File: config.mk
export PLATFORM = ihp-sg13g2
export DESIGN_NAME = sysahb_interconnect
export DESIGN_NICKNAME = d
export VERILOG_FILES = /design/src/rtl/sysahb_interconnect.sv
export SDC_FILE = /design/constraint.sdc
export NUM_CORES = 1
export LEC_CHECK = 0
export ABC_AREA = 1
export BUFFER_PORTS_ARGS = -buffer_cell sg13g2_buf_2
export CAP_MARGIN = 20
export CELL_PAD_IN_SITES_DETAIL_PLACEMENT = 1
export CELL_PAD_IN_SITES_GLOBAL_PLACEMENT = 1
export CORE_MARGIN = 18
export CORE_UTILIZATION = 24
export DETAILED_ROUTE_END_ITERATION = 8
export GPL_TIMING_DRIVEN = 1
export PLACE_DENSITY = 0.93
export SYNTH_ARGS = -nofsm -noshare
export SYNTH_HDL_FRONTEND = slang
export SYNTH_SLANG_ARGS = --single-unit
File: constraint.sdc
create_clock -name sys_clk -period 1.4 [get_ports sys_clk]
set_clock_uncertainty 0.15 [all_clocks]
set_input_delay 0.28 -clock sys_clk [delete_from_list [all_inputs] [get_ports sys_clk]]
set_output_delay 0.28 -clock sys_clk [all_outputs]
set_load 0.02 [all_outputs]
File: src/rtl/sysahb_interconnect.sv
// Single-master AHB-Lite decoder/mux with built-in ERROR default slave and stall watchdog.
// Latency: combinational decode and data mux, zero added wait states for mapped slaves.
// Backpressure: bus HREADY follows the selected slave; default slave and watchdog abort insert one ERROR wait.
module sysahb_interconnect #(
  parameter int                         NUM_SLAVES     = 4,
  parameter logic [32*NUM_SLAVES-1:0]   ADDR_BASE      = {NUM_SLAVES{32'h0}},
  parameter logic [32*NUM_SLAVES-1:0]   ADDR_MASK      = {NUM_SLAVES{32'hFFFF_FFFF}},
  parameter int                         TIMEOUT_CYCLES = 64
) (
  input  logic                       sys_clk,
  input  logic                       sys_rst,
  input  logic [31:0]                sysahb_haddr,
  input  logic [1:0]                 sysahb_htrans,
  output logic                       sysahb_hready,
  output logic                       sysahb_hresp,
  output logic [31:0]                sysahb_hrdata,
  output logic [NUM_SLAVES-1:0]      hsel_s,
  input  logic [NUM_SLAVES-1:0]      hreadyout_s,
  input  logic [NUM_SLAVES-1:0]      hresp_s,
  input  logic [32*NUM_SLAVES-1:0]   hrdata_s,
  output logic                       timeout_flag,
  output logic [2:0]                 timeout_slave,
  output logic [NUM_SLAVES-1:0]      quarantine,
  input  logic                       timeout_clr
);

  // Data-phase select encoding: 0..7 are slave indices, then the default slave and "nothing".
  localparam logic [3:0] DSEL_DEF  = 4'd8;
  localparam logic [3:0] DSEL_NONE = 4'd9;

  localparam logic [1:0] DEF_IDLE = 2'd0;
  localparam logic [1:0] DEF_ERR1 = 2'd1;
  localparam logic [1:0] DEF_ERR2 = 2'd2;

  localparam bit WDOG_EN = (TIMEOUT_CYCLES > 0);
  localparam int WCNT_W  = WDOG_EN ? $clog2(TIMEOUT_CYCLES + 1) : 1;
  // Abort fires on the stall cycle that would bring the count up to TIMEOUT_CYCLES.
  localparam logic [WCNT_W-1:0] WCNT_LAST = WCNT_W'(WDOG_EN ? TIMEOUT_CYCLES - 1 : 0);

  logic [3:0]            dsel_q, dsel_d;
  logic [1:0]            def_q, def_d;
  logic [WCNT_W-1:0]     wcnt_q, wcnt_d;
  logic [NUM_SLAVES-1:0] quarantine_q, quarantine_d;
  logic                  tflag_q, tflag_d;
  logic [2:0]            tslave_q, tslave_d;

  logic                  any_match;
  logic [2:0]            sel_idx;
  logic                  dsel_slv, slv_rdy, slv_resp;
  logic [31:0]           slv_rdata;
  logic                  stall, abort;

  // HTRANS[0] only distinguishes NONSEQ/SEQ and IDLE/BUSY pairs, which decode identically.
  logic unused_htrans0;
  assign unused_htrans0 = sysahb_htrans[0];

  // Address decode: scan high to low so the lowest matching index ends up selected.
  always_comb begin
    hsel_s    = '0;
    any_match = 1'b0;
    sel_idx   = '0;
    for (int i = NUM_SLAVES - 1; i >= 0; i--) begin
      if (((sysahb_haddr & ADDR_MASK[32*i +: 32]) == ADDR_BASE[32*i +: 32]) && !quarantine_q[i]) begin
        any_match = 1'b1;
        sel_idx   = 3'(i);
        hsel_s    = '0;
        hsel_s[i] = 1'b1;
      end
    end
  end

  // Pick out the response of the slave owning the current data phase.
  always_comb begin
    dsel_slv  = 1'b0;
    slv_rdy   = 1'b1;
    slv_resp  = 1'b0;
    slv_rdata = '0;
    for (int i = 0; i < NUM_SLAVES; i++) begin
      if (dsel_q == 4'(i)) begin
        dsel_slv  = 1'b1;
        slv_rdy   = hreadyout_s[i];
        slv_resp  = hresp_s[i];
        slv_rdata = hrdata_s[32*i +: 32];
      end
    end
  end

  // Bus response mux driven purely from registered state and slave outputs.
  always_comb begin
    sysahb_hready = 1'b1;
    sysahb_hresp  = 1'b0;
    sysahb_hrdata = '0;
    if (dsel_slv) begin
      sysahb_hready = slv_rdy;
      sysahb_hresp  = slv_resp;
      sysahb_hrdata = slv_rdata;
    end else if (dsel_q == DSEL_DEF) begin
      case (def_q)
        DEF_ERR1: begin sysahb_hready = 1'b0; sysahb_hresp = 1'b1; end
        DEF_ERR2: begin sysahb_hready = 1'b1; sysahb_hresp = 1'b1; end
        default:  begin sysahb_hready = 1'b1; sysahb_hresp = 1'b0; end
      endcase
    end
  end

  assign stall = dsel_slv && !slv_rdy;
  assign abort = WDOG_EN && stall && (wcnt_q == WCNT_LAST);

  // Next-state: data-phase select, default-slave FSM, watchdog and quarantine bookkeeping.
  always_comb begin
    dsel_d = dsel_q;
    if (abort) begin
      // Hand the stuck data phase to the default slave so it terminates with ERROR.
      dsel_d = DSEL_DEF;
    end else if (sysahb_hready) begin
      if (any_match)              dsel_d = {1'b0, sel_idx};
      else if (sysahb_htrans[1])  dsel_d = DSEL_DEF;
      else                        dsel_d = DSEL_NONE;
    end

    if (abort)                                                    def_d = DEF_ERR1;
    else if (sysahb_hready && !any_match && sysahb_htrans[1])     def_d = DEF_ERR1;
    else if (def_q == DEF_ERR1)                                   def_d = DEF_ERR2;
    else                                                          def_d = DEF_IDLE;

    wcnt_d = wcnt_q;
    if (sysahb_hready)          wcnt_d = '0;
    else if (stall && WDOG_EN)  wcnt_d = wcnt_q + 1'b1;

    // A quarantined slave is released as soon as it reports ready again.
    quarantine_d = quarantine_q & ~hreadyout_s;
    for (int i = 0; i < NUM_SLAVES; i++) begin
      if (abort && (dsel_q == 4'(i))) quarantine_d[i] = 1'b1;
    end

    // An abort beats a simultaneous clear so no timeout event is lost.
    tflag_d  = abort ? 1'b1 : (timeout_clr ? 1'b0 : tflag_q);
    tslave_d = abort ? dsel_q[2:0] : tslave_q;
  end

  // State registers with synchronous reset; reset abandons any data phase in flight.
  always_ff @(posedge sys_clk) begin
    if (sys_rst) begin
      dsel_q       <= DSEL_NONE;
      def_q        <= DEF_IDLE;
      wcnt_q       <= '0;
      quarantine_q <= '0;
      tflag_q      <= 1'b0;
      tslave_q     <= '0;
    end else begin
      dsel_q       <= dsel_d;
      def_q        <= def_d;
      wcnt_q       <= wcnt_d;
      quarantine_q <= quarantine_d;
      tflag_q      <= tflag_d;
      tslave_q     <= tslave_d;
    end
  end

  assign quarantine    = quarantine_q;
  assign timeout_flag  = tflag_q;
  assign timeout_slave = tslave_q;

endmodule

==> results of run 1 <==
## timing repair
item / in CTS / in global routing
gates resized for setup: 109 / 39
pin swaps: 42 / 28
setup buffers: 24 / 12
endpoints found under the setup margin: 42 / 57
## routing by layer
| metal | routed length, um | part of all wire | vias up | global-route usage |
|---|---|---|---|---|
| Metal1 | - | - | 1561 | - |
| Metal2 | 10700 | 0.54 | 1587 | 0.274 |
| Metal3 | 8320 | 0.42 | 140 | 0.151 |
| Metal4 | 962 | 0.048 | 2 | 0.00228 |
| Metal5 | 21 | 0.0010 | - | 0 |
## through the flow
stage                     area (um^2)  TNS (ns)  power [mW]  hold slack [ns]   util
after CTS                        6430     -2.74        1.27            0.142  0.518
after global placement           5450    -0.352       0.975            0.125  0.439
after detailed placement         5450     -1.14       0.984            0.148  0.439
after global routing             6830    -11.27        1.36            0.150  0.550
final                            6830     -7.11        1.31            0.144  0.550
after floorplan                  3240         0       0.795            0.115      -
## power by group through the flow
stage,logic [mW],registers [mW],clock network (mW)
2_1_floorplan,0.0520,0.743,0
3_3_place_gp,0.233,0.742,0
3_5_place_dp,0.242,0.743,0
4_1_cts,0.271,0.736,0.264
5_1_grt,0.331,0.735,0.294
6_report,0.312,0.736,0.263
## Yosys cell counts
library cell  instances  area share
xnor2_1               1      0.0047
tielo                 1      0.0023
inv_1                23       0.040
nand3b_1              1      0.0041
nor3_2                3       0.016
and2_1                1      0.0029
nor2b_1               1      0.0029
dfrbpq_1             19        0.30
o21ai_1               5       0.015
a22oi_1              66        0.23
nor2_2                3       0.011
nand4_1               2      0.0070
a21oi_1              13       0.038
nand3_1               4       0.012
nor2_1               34       0.080
inv_2                 1      0.0023
nand2_2               2      0.0070
tiehi                 1      0.0023
nor3_1                9       0.026
buf_1                13       0.030
nand2_1              71        0.17
## flip-flops by register name, indices dropped and copies added, names as in the netlist
signal	flops
wcnt_q	7
quarantine	4
dsel_q	3
def_q	2
timeout_slave	2
timeout_flag	1
## area by class of cell
cell class / instances / area [um^2] / area share
Clock inverter: 1 / 5.44 / 0.000797
Inverter: 24 / 154 / 0.0226
Tie cell: 20 / 145 / 0.0212
Clock buffer: 5 / 72.6 / 0.0106
Sequential cell: 19 / 936 / 0.137
Timing Repair Buffer: 290 / 3370 / 0.494
Multi-Input combinational cell: 216 / 2140 / 0.314
## cell families (layout without fill, tap and decap cells)
| logic type | count (synthesis) | count (layout) | synth area share |
|---|---|---|---|
| AOI/OAI and AO/OA | 84 | 84 | 0.283 |
| xor gates and xnor gates | 1 | 1 | 0.00468 |
| buffers and inverters | 37 | 320 | 0.0731 |
| DFF | 19 | 19 | 0.300 |
| other | 2 | 20 | 0.00468 |
| and+or+nand+nor | 131 | 131 | 0.334 |
## cells in the final DEF (no fill, tap or decap)
cell / netlist / routed
buf_8: 0 / 30
tiehi: 1 / 19
buf_16: 0 / 10
o21ai_1: 5 / 5
inv_4: 0 / 3
nor2_1: 34 / 14
dfrbpq_2: 0 / 3
nand3_1: 4 / 4
and2_1: 1 / 1
a21oi_2: 0 / 5
nand4_1: 2 / 2
tielo: 1 / 1
dfrbpq_1: 19 / 16
nand2_2: 2 / 25
buf_4: 0 / 6
buf_2: 0 / 216
nor3_2: 3 / 7
xnor2_1: 1 / 1
nand3b_1: 1 / 1
nand2_1: 71 / 48
a21oi_1: 13 / 8
nor2_2: 3 / 23
nor2b_1: 1 / 1
a22oi_1: 66 / 66
inv_2: 1 / 4
nor3_1: 9 / 5
buf_1: 13 / 33
inv_1: 23 / 18
## how the worst max path moves through the flow
stage	slack, ns	to	depth (start not counted)
after detailed placement	-0.17	dsel_q[0]$_SDFFE_PP1P_	14
after floorplan	0.06	dsel_q[0]$_SDFFE_PP1P_	12
after CTS	-0.1	timeout_slave[1]$_SDFFE_PP0P_	12
final	-0.20	sysahb_hready	10
after global placement	-0.07	hsel_s[3]	10
after global routing	-0.27	sysahb_hready	10
## worst reg2reg max path, delay by kind of cell, from the launching register on
kind / cells / stage delay, ns
buffers and inverters: 5 / 0.51
AOI/OAI and AO/OA: 2 / 0.16
DFF: 1 / 0.21
and+or+nand+nor: 5 / 0.43
==> metrics.md, run 1 <==
| Metric | Value |
|---|---|
| Pleak | `351 nW` |
| Min Clock Period, post-route | `1.60 ns` |
| CTS buffer count | `5` |
| Max IR drop VDD | `2410 uV` |
| CP arrival | `1.17 ns` |
| Tapcells | `0` |
| Antenna-violating nets left | `0` |
| Gp weighted congestion | `0.504` |
| Hold Path Class | `input port to flop` |
| Slowest stage delay, CP | `0.21 ns` |
| Violated checks | `setup timing` |
| Share of post-route cells with drive strength above 1 | `0.577` |
| Kind of critical path | `flop to output pin` |
| TritonRoute pass-1 iters | `5` |
| Worst Tran Pin Value | `0.257 ns` |
| Total track usage | `0.103` |
| CTS tree | `done` |
| Number of buffers and inverters on the critical path | `5` |
| Register area share after synthesis | `0.300` |
| Critical path required time | `0.97 ns` |
| Critical path's slowest cell | `dfrbpq_2` |
| Fmax achieved | `625 MHz` |
| Power share of the clock group | `0.201` |
| Cell area after synthesis | `3100 um^2` |
| Placed instance count | `535` |
| Post-route setup slack | `-0.201 ns` |
| Hold Fails Final Rpt | `0` |
| Sw Ratio | `0.198` |
| Post-DP HPWL | `14000 um` |
| Switching Power | `0.260 mW` |
| Ports | `219` |
| Mapped Cells | `274` |
| YS warnings | `1` |
| Core region area | `12400 um^2` |
| Iteration-0 DRC count of the detailed router | `235` |
| Combinational share of power | `0.238` |
| Critical path startpoint | `dsel_q[1]$_SDFFE_PP0P_` |
| Max-Cap Viols | `0` |
| Max-slew violations | `0` |
| Pre-CTS setup slack | `-0.170 ns` |
| Int Pwr | `1.05 mW` |
| Clock Sinks | `19` |
| First-pass GRT wire length | `25300 um` |
| Rows | `29` |
| Pwr/cell area | `192 nW/um^2` |
| Vias in the first global route | `3139` |
| Synth cell types | `21` |
| H-tree Lvls | `2` |
| Worst Hold Path Cells | `2` |
| Die Area | `22400 um^2` |
| Final setup violation count | `56` |
| Worst hold start | `sys_rst` |
| # DRC | `0` |
| #FFs+latches synth | `19` |
| CP cell instances | `buf_8 -> nor3_2 -> buf_2 -> nand2_2 -> nand2_2 -> nor2_2 -> buf_1 -> nand2_2 -> inv_4 -> buf_8` |
| Non-Filler Instances | `575` |
| Clock latency on the worst-skew pair | `0.19 ns` |
| Avg Cell Area, Syn | `11.3 um^2` |
| Antenna Cells | `0` |
| Worst-path clk slew | `0.05 ns` |
| Nature of the critical path startpoint | `flop` |
| Pin count of the biggest net entering global routing | `9` |
| Fill count | `929` |
| Deepest clock path buffer count | `2` |
| Die X | `150 um` |
| Global route total overflow | `0` |
| Reg2Reg Launch Point | `dsel_q[1]$_SDFFE_PP0P_` |
| Area grow syn2layout | `120%` |
| Worst R2R Path Depth | `12` |
| Initial Utilization | `0.250` |
| Critical R2R Capture | `timeout_slave[0]$_SDFFE_PP0P_` |
| R2r setup slk | `-0.19 ns` |
| RSZ-0062 raised after global routing | `true` |
| Drt total wl | `20000 um` |
| Worst Hold Endpoint | `quarantine[1]$_SDFF_PP0_` |
| Max-fanout violation count | `0` |
| CP top delay family | `buffers and inverters` |
| Vias | `3290` |
| Worst Path Max Fanout | `3` |
| Crit end category | `output pin` |
| Status | `finished with violations` |
| Final worst-path cycle share | `1.14` |
| CP most frequent cell | `nand2_2` |
| Die H | `150 um` |
| Initial antenna violation count | `0` |
| Relative slew margins | `0.898` |
| Drt wl/cell | `34.8 um` |
| Hold buffer count at cts | `0` |
| DR vias/cell | `5.72` |
| Nets | `749` |
| Sequential Power Share | `0.561` |
| Number of I/O port buffers | `216` |
| Root cell of the clock tree | `buf_4` |
No activity file was read; power rests on OpenSTA's default activity.
==> inputs of run 2 (changes only) <==
Settings changed: BUFFER_PORTS_ARGS -buffer_cell sg13g2_buf_2 to unset, CORE_UTILIZATION 24 to 41, DONT_BUFFER_PORTS set to 1, PLACE_DENSITY 0.93 to 0.91.
==> metrics.md, run 2 (synthesis gave the netlist of run 1 again) <==
| Metric | Value |
|---|---|
| Antenna-violating nets left | `0` |
| Post-route setup slack | `-0.189 ns` |
| Initial Utilization | `0.432` |
| Worst Tran Pin Value | `0.290 ns` |
| Crit end category | `output pin` |
| Vias | `2701` |
| Max-slew violations | `0` |
| Final worst-path cycle share | `1.13` |
| CTS tree | `done` |
| R2r setup slk | `-0.14 ns` |
| Worst hold start | `sysahb_htrans[1]` |
| CTS buffer count | `5` |
| Final setup violation count | `55` |
| Metal3 WL | `5900 um` |
| Critical path's slowest cell | `dfrbpq_2` |
| Worst Path Max Fanout | `3` |
| Die H | `123 um` |
| Initial antenna violation count | `0` |
| Min Clock Period, post-route | `1.59 ns` |
| Placed Area | `3620 um^2` |
| Status | `finished with violations` |
| Metal4 wire length | `1720 um` |
| CP top delay family | `buffers and inverters` |
| Ports | `219` |
| CP most frequent cell | `buf_2` |
| First-pass GRT wire length | `19900 um` |
| Pin count of the biggest net entering global routing | `9` |
| Nature of the critical path startpoint | `flop` |
| Clock latency on the worst-skew pair | `0.20 ns` |
| Nets | `531` |
| Commonest non-fill, non-tap cell in the layout | `a22oi_1` |
| Drt total wl | `16600 um` |
| Most frequent cells in the layout | `a22oi_1, nand2_2, nor2_1, nand2_1, buf_8` |
| Die X | `123 um` |
| Root cell of the clock tree | `buf_4` |
| Vias in the first global route | `2344` |
| CP cell instances | `inv_2 -> nand2_2 -> nor2_2 -> buf_8 -> buf_2 -> a22oi_1 -> nand4_1 -> buf_2` |
| Tapcells | `0` |
| Drt wl/cell | `46.4 um` |
| Pleak | `156 nW` |
| Worst Hold Endpoint | `def_q[0]$_SDFF_PP0_` |
| Area grow syn2layout | `53.5%` |
| Pwr/cell area | `235 nW/um^2` |
| Max IR drop VDD | `4250 uV` |
| Critical path required time | `0.97 ns` |
| Reg2Reg Launch Point | `dsel_q[3]$_SDFFE_PP1P_` |
| Number of I/O port buffers | `0` |
| Critical R2R Capture | `timeout_slave[1]$_SDFFE_PP0P_` |
| Core region area | `7190 um^2` |
| Final Instance Area | `4760 um^2` |
| H-tree Lvls | `2` |
| RSZ-0062 raised after global routing | `true` |
| Global route total overflow | `0` |
| WL Metal2 | `8960 um` |
| Slowest stage delay, CP | `0.22 ns` |
| Largest Register | `wcnt_q` |
| Clock Sinks | `19` |
| Share of post-route cells with drive strength above 1 | `0.353` |
| DR vias/cell | `7.57` |
| Rows | `22` |
| Hold Path Class | `input port to flop` |
| Max-Cap Viols | `0` |
| # DRC | `0` |
| Max-fanout violation count | `0` |
| Post-DP HPWL | `11100 um` |
| Iteration-0 DRC count of the detailed router | `250` |
| Number of buffers and inverters on the critical path | `4` |
| Hold Fails Final Rpt | `0` |
| Total track usage | `0.119` |
| Deepest clock path buffer count | `2` |
| Antenna Cells | `0` |
| Worst Hold Path Cells | `2` |
| Worst R2R Path Depth | `12` |
| Violated checks | `setup timing` |
| Largest register FFs | `7` |
| Kind of critical path | `flop to output pin` |
| Pre-CTS setup slack | `-0.0579 ns` |
| Fmax achieved | `629 MHz` |
| Gp weighted congestion | `0.660` |
| Die Area | `15100 um^2` |
| TritonRoute pass-1 iters | `5` |
| Worst-path clk slew | `0.05 ns` |
| Fill count | `503` |
| Relative slew margins | `0.884` |
| CP arrival | `1.16 ns` |
run 2: cell types whose count changed in the layout (fill, tap and decap cells not counted), moves of 5 or more:
| cell | before | now |
|---|---|---|
| buf_2 | 216 | 12 |
| nand2_1 | 48 | 27 |
| nand2_2 | 25 | 46 |
| nor2_1 | 14 | 28 |
| nor2_2 | 23 | 9 |
| buf_1 | 33 | 24 |
| buf_8 | 30 | 25 |
run 2: layout make-up:
type	instances	area [um^2]	share of cell area
clock inverter	1	5.44	0.00114
inverter	24	149	0.0312
clock buffer	5	72.6	0.0152
sequential	19	936	0.196
timing repair buffer	72	1310	0.275
multi-input combinational	216	2140	0.450
tie	20	145	0.0305
run 2: per-stage QoR:
step	power, mW	TNS [ns]	instances	util	hold slack [ns]
after floorplan	0.795	0	292	-	0.115
after global placement	0.810	0	320	0.504	0.125
after detailed placement	0.813	-0.562	320	0.504	0.140
after CTS	1.09	-1.31	345	0.589	0.0843
after global routing	1.16	-9.26	357	0.663	0.0754
final	1.12	-5.14	357	0.663	0.0787
run 2: report_power, final:
group          internal [mW]  total (mW)  switching (mW)
combinational         0.0452       0.117          0.0715
clock                  0.134       0.266           0.132
sequential             0.733       0.736         0.00331
total                  0.912        1.12           0.207
run 2: timing repair:
action	4_1_cts	5_1_grt
hold endpoints to repair	6	0
setup buffers	18	12
resized for setup	76	53
hold buffers	1	0
endpoints found under the setup margin	40	57
pin swaps	17	36
run 2: layer usage:
| metal | vias to the layer above | part of all wire | global-route usage |
|---|---|---|---|
| Metal3 | 217 | 0.36 | 0.165 |
| Metal1 | 1134 | - | - |
| Metal2 | 1350 | 0.54 | 0.327 |
| Metal4 | 0 | 0.10 | 0.00489 |
| Metal5 | - | 0 | 0 |
run 2: worst max path at each step:
stage                            from                endpoint  slack (ns)  depth (start not counted)
2_1_floorplan        sysahb_haddr[22]  dsel_q[0]$_SDFFE_PP1P_        0.06                         12
3_3_place_gp   dsel_q[1]$_SDFFE_PP0P_       sysahb_hrdata[22]        0.02                          6
3_5_place_dp         sysahb_haddr[22]     def_q[1]$_SDFF_PP0_       -0.06                         12
4_1_cts        dsel_q[3]$_SDFFE_PP1P_        sysahb_hrdata[0]       -0.07                          9
5_1_grt        dsel_q[3]$_SDFFE_PP1P_            sysahb_hresp       -0.26                          8
6_report       dsel_q[3]$_SDFFE_PP1P_            sysahb_hresp       -0.19                          8
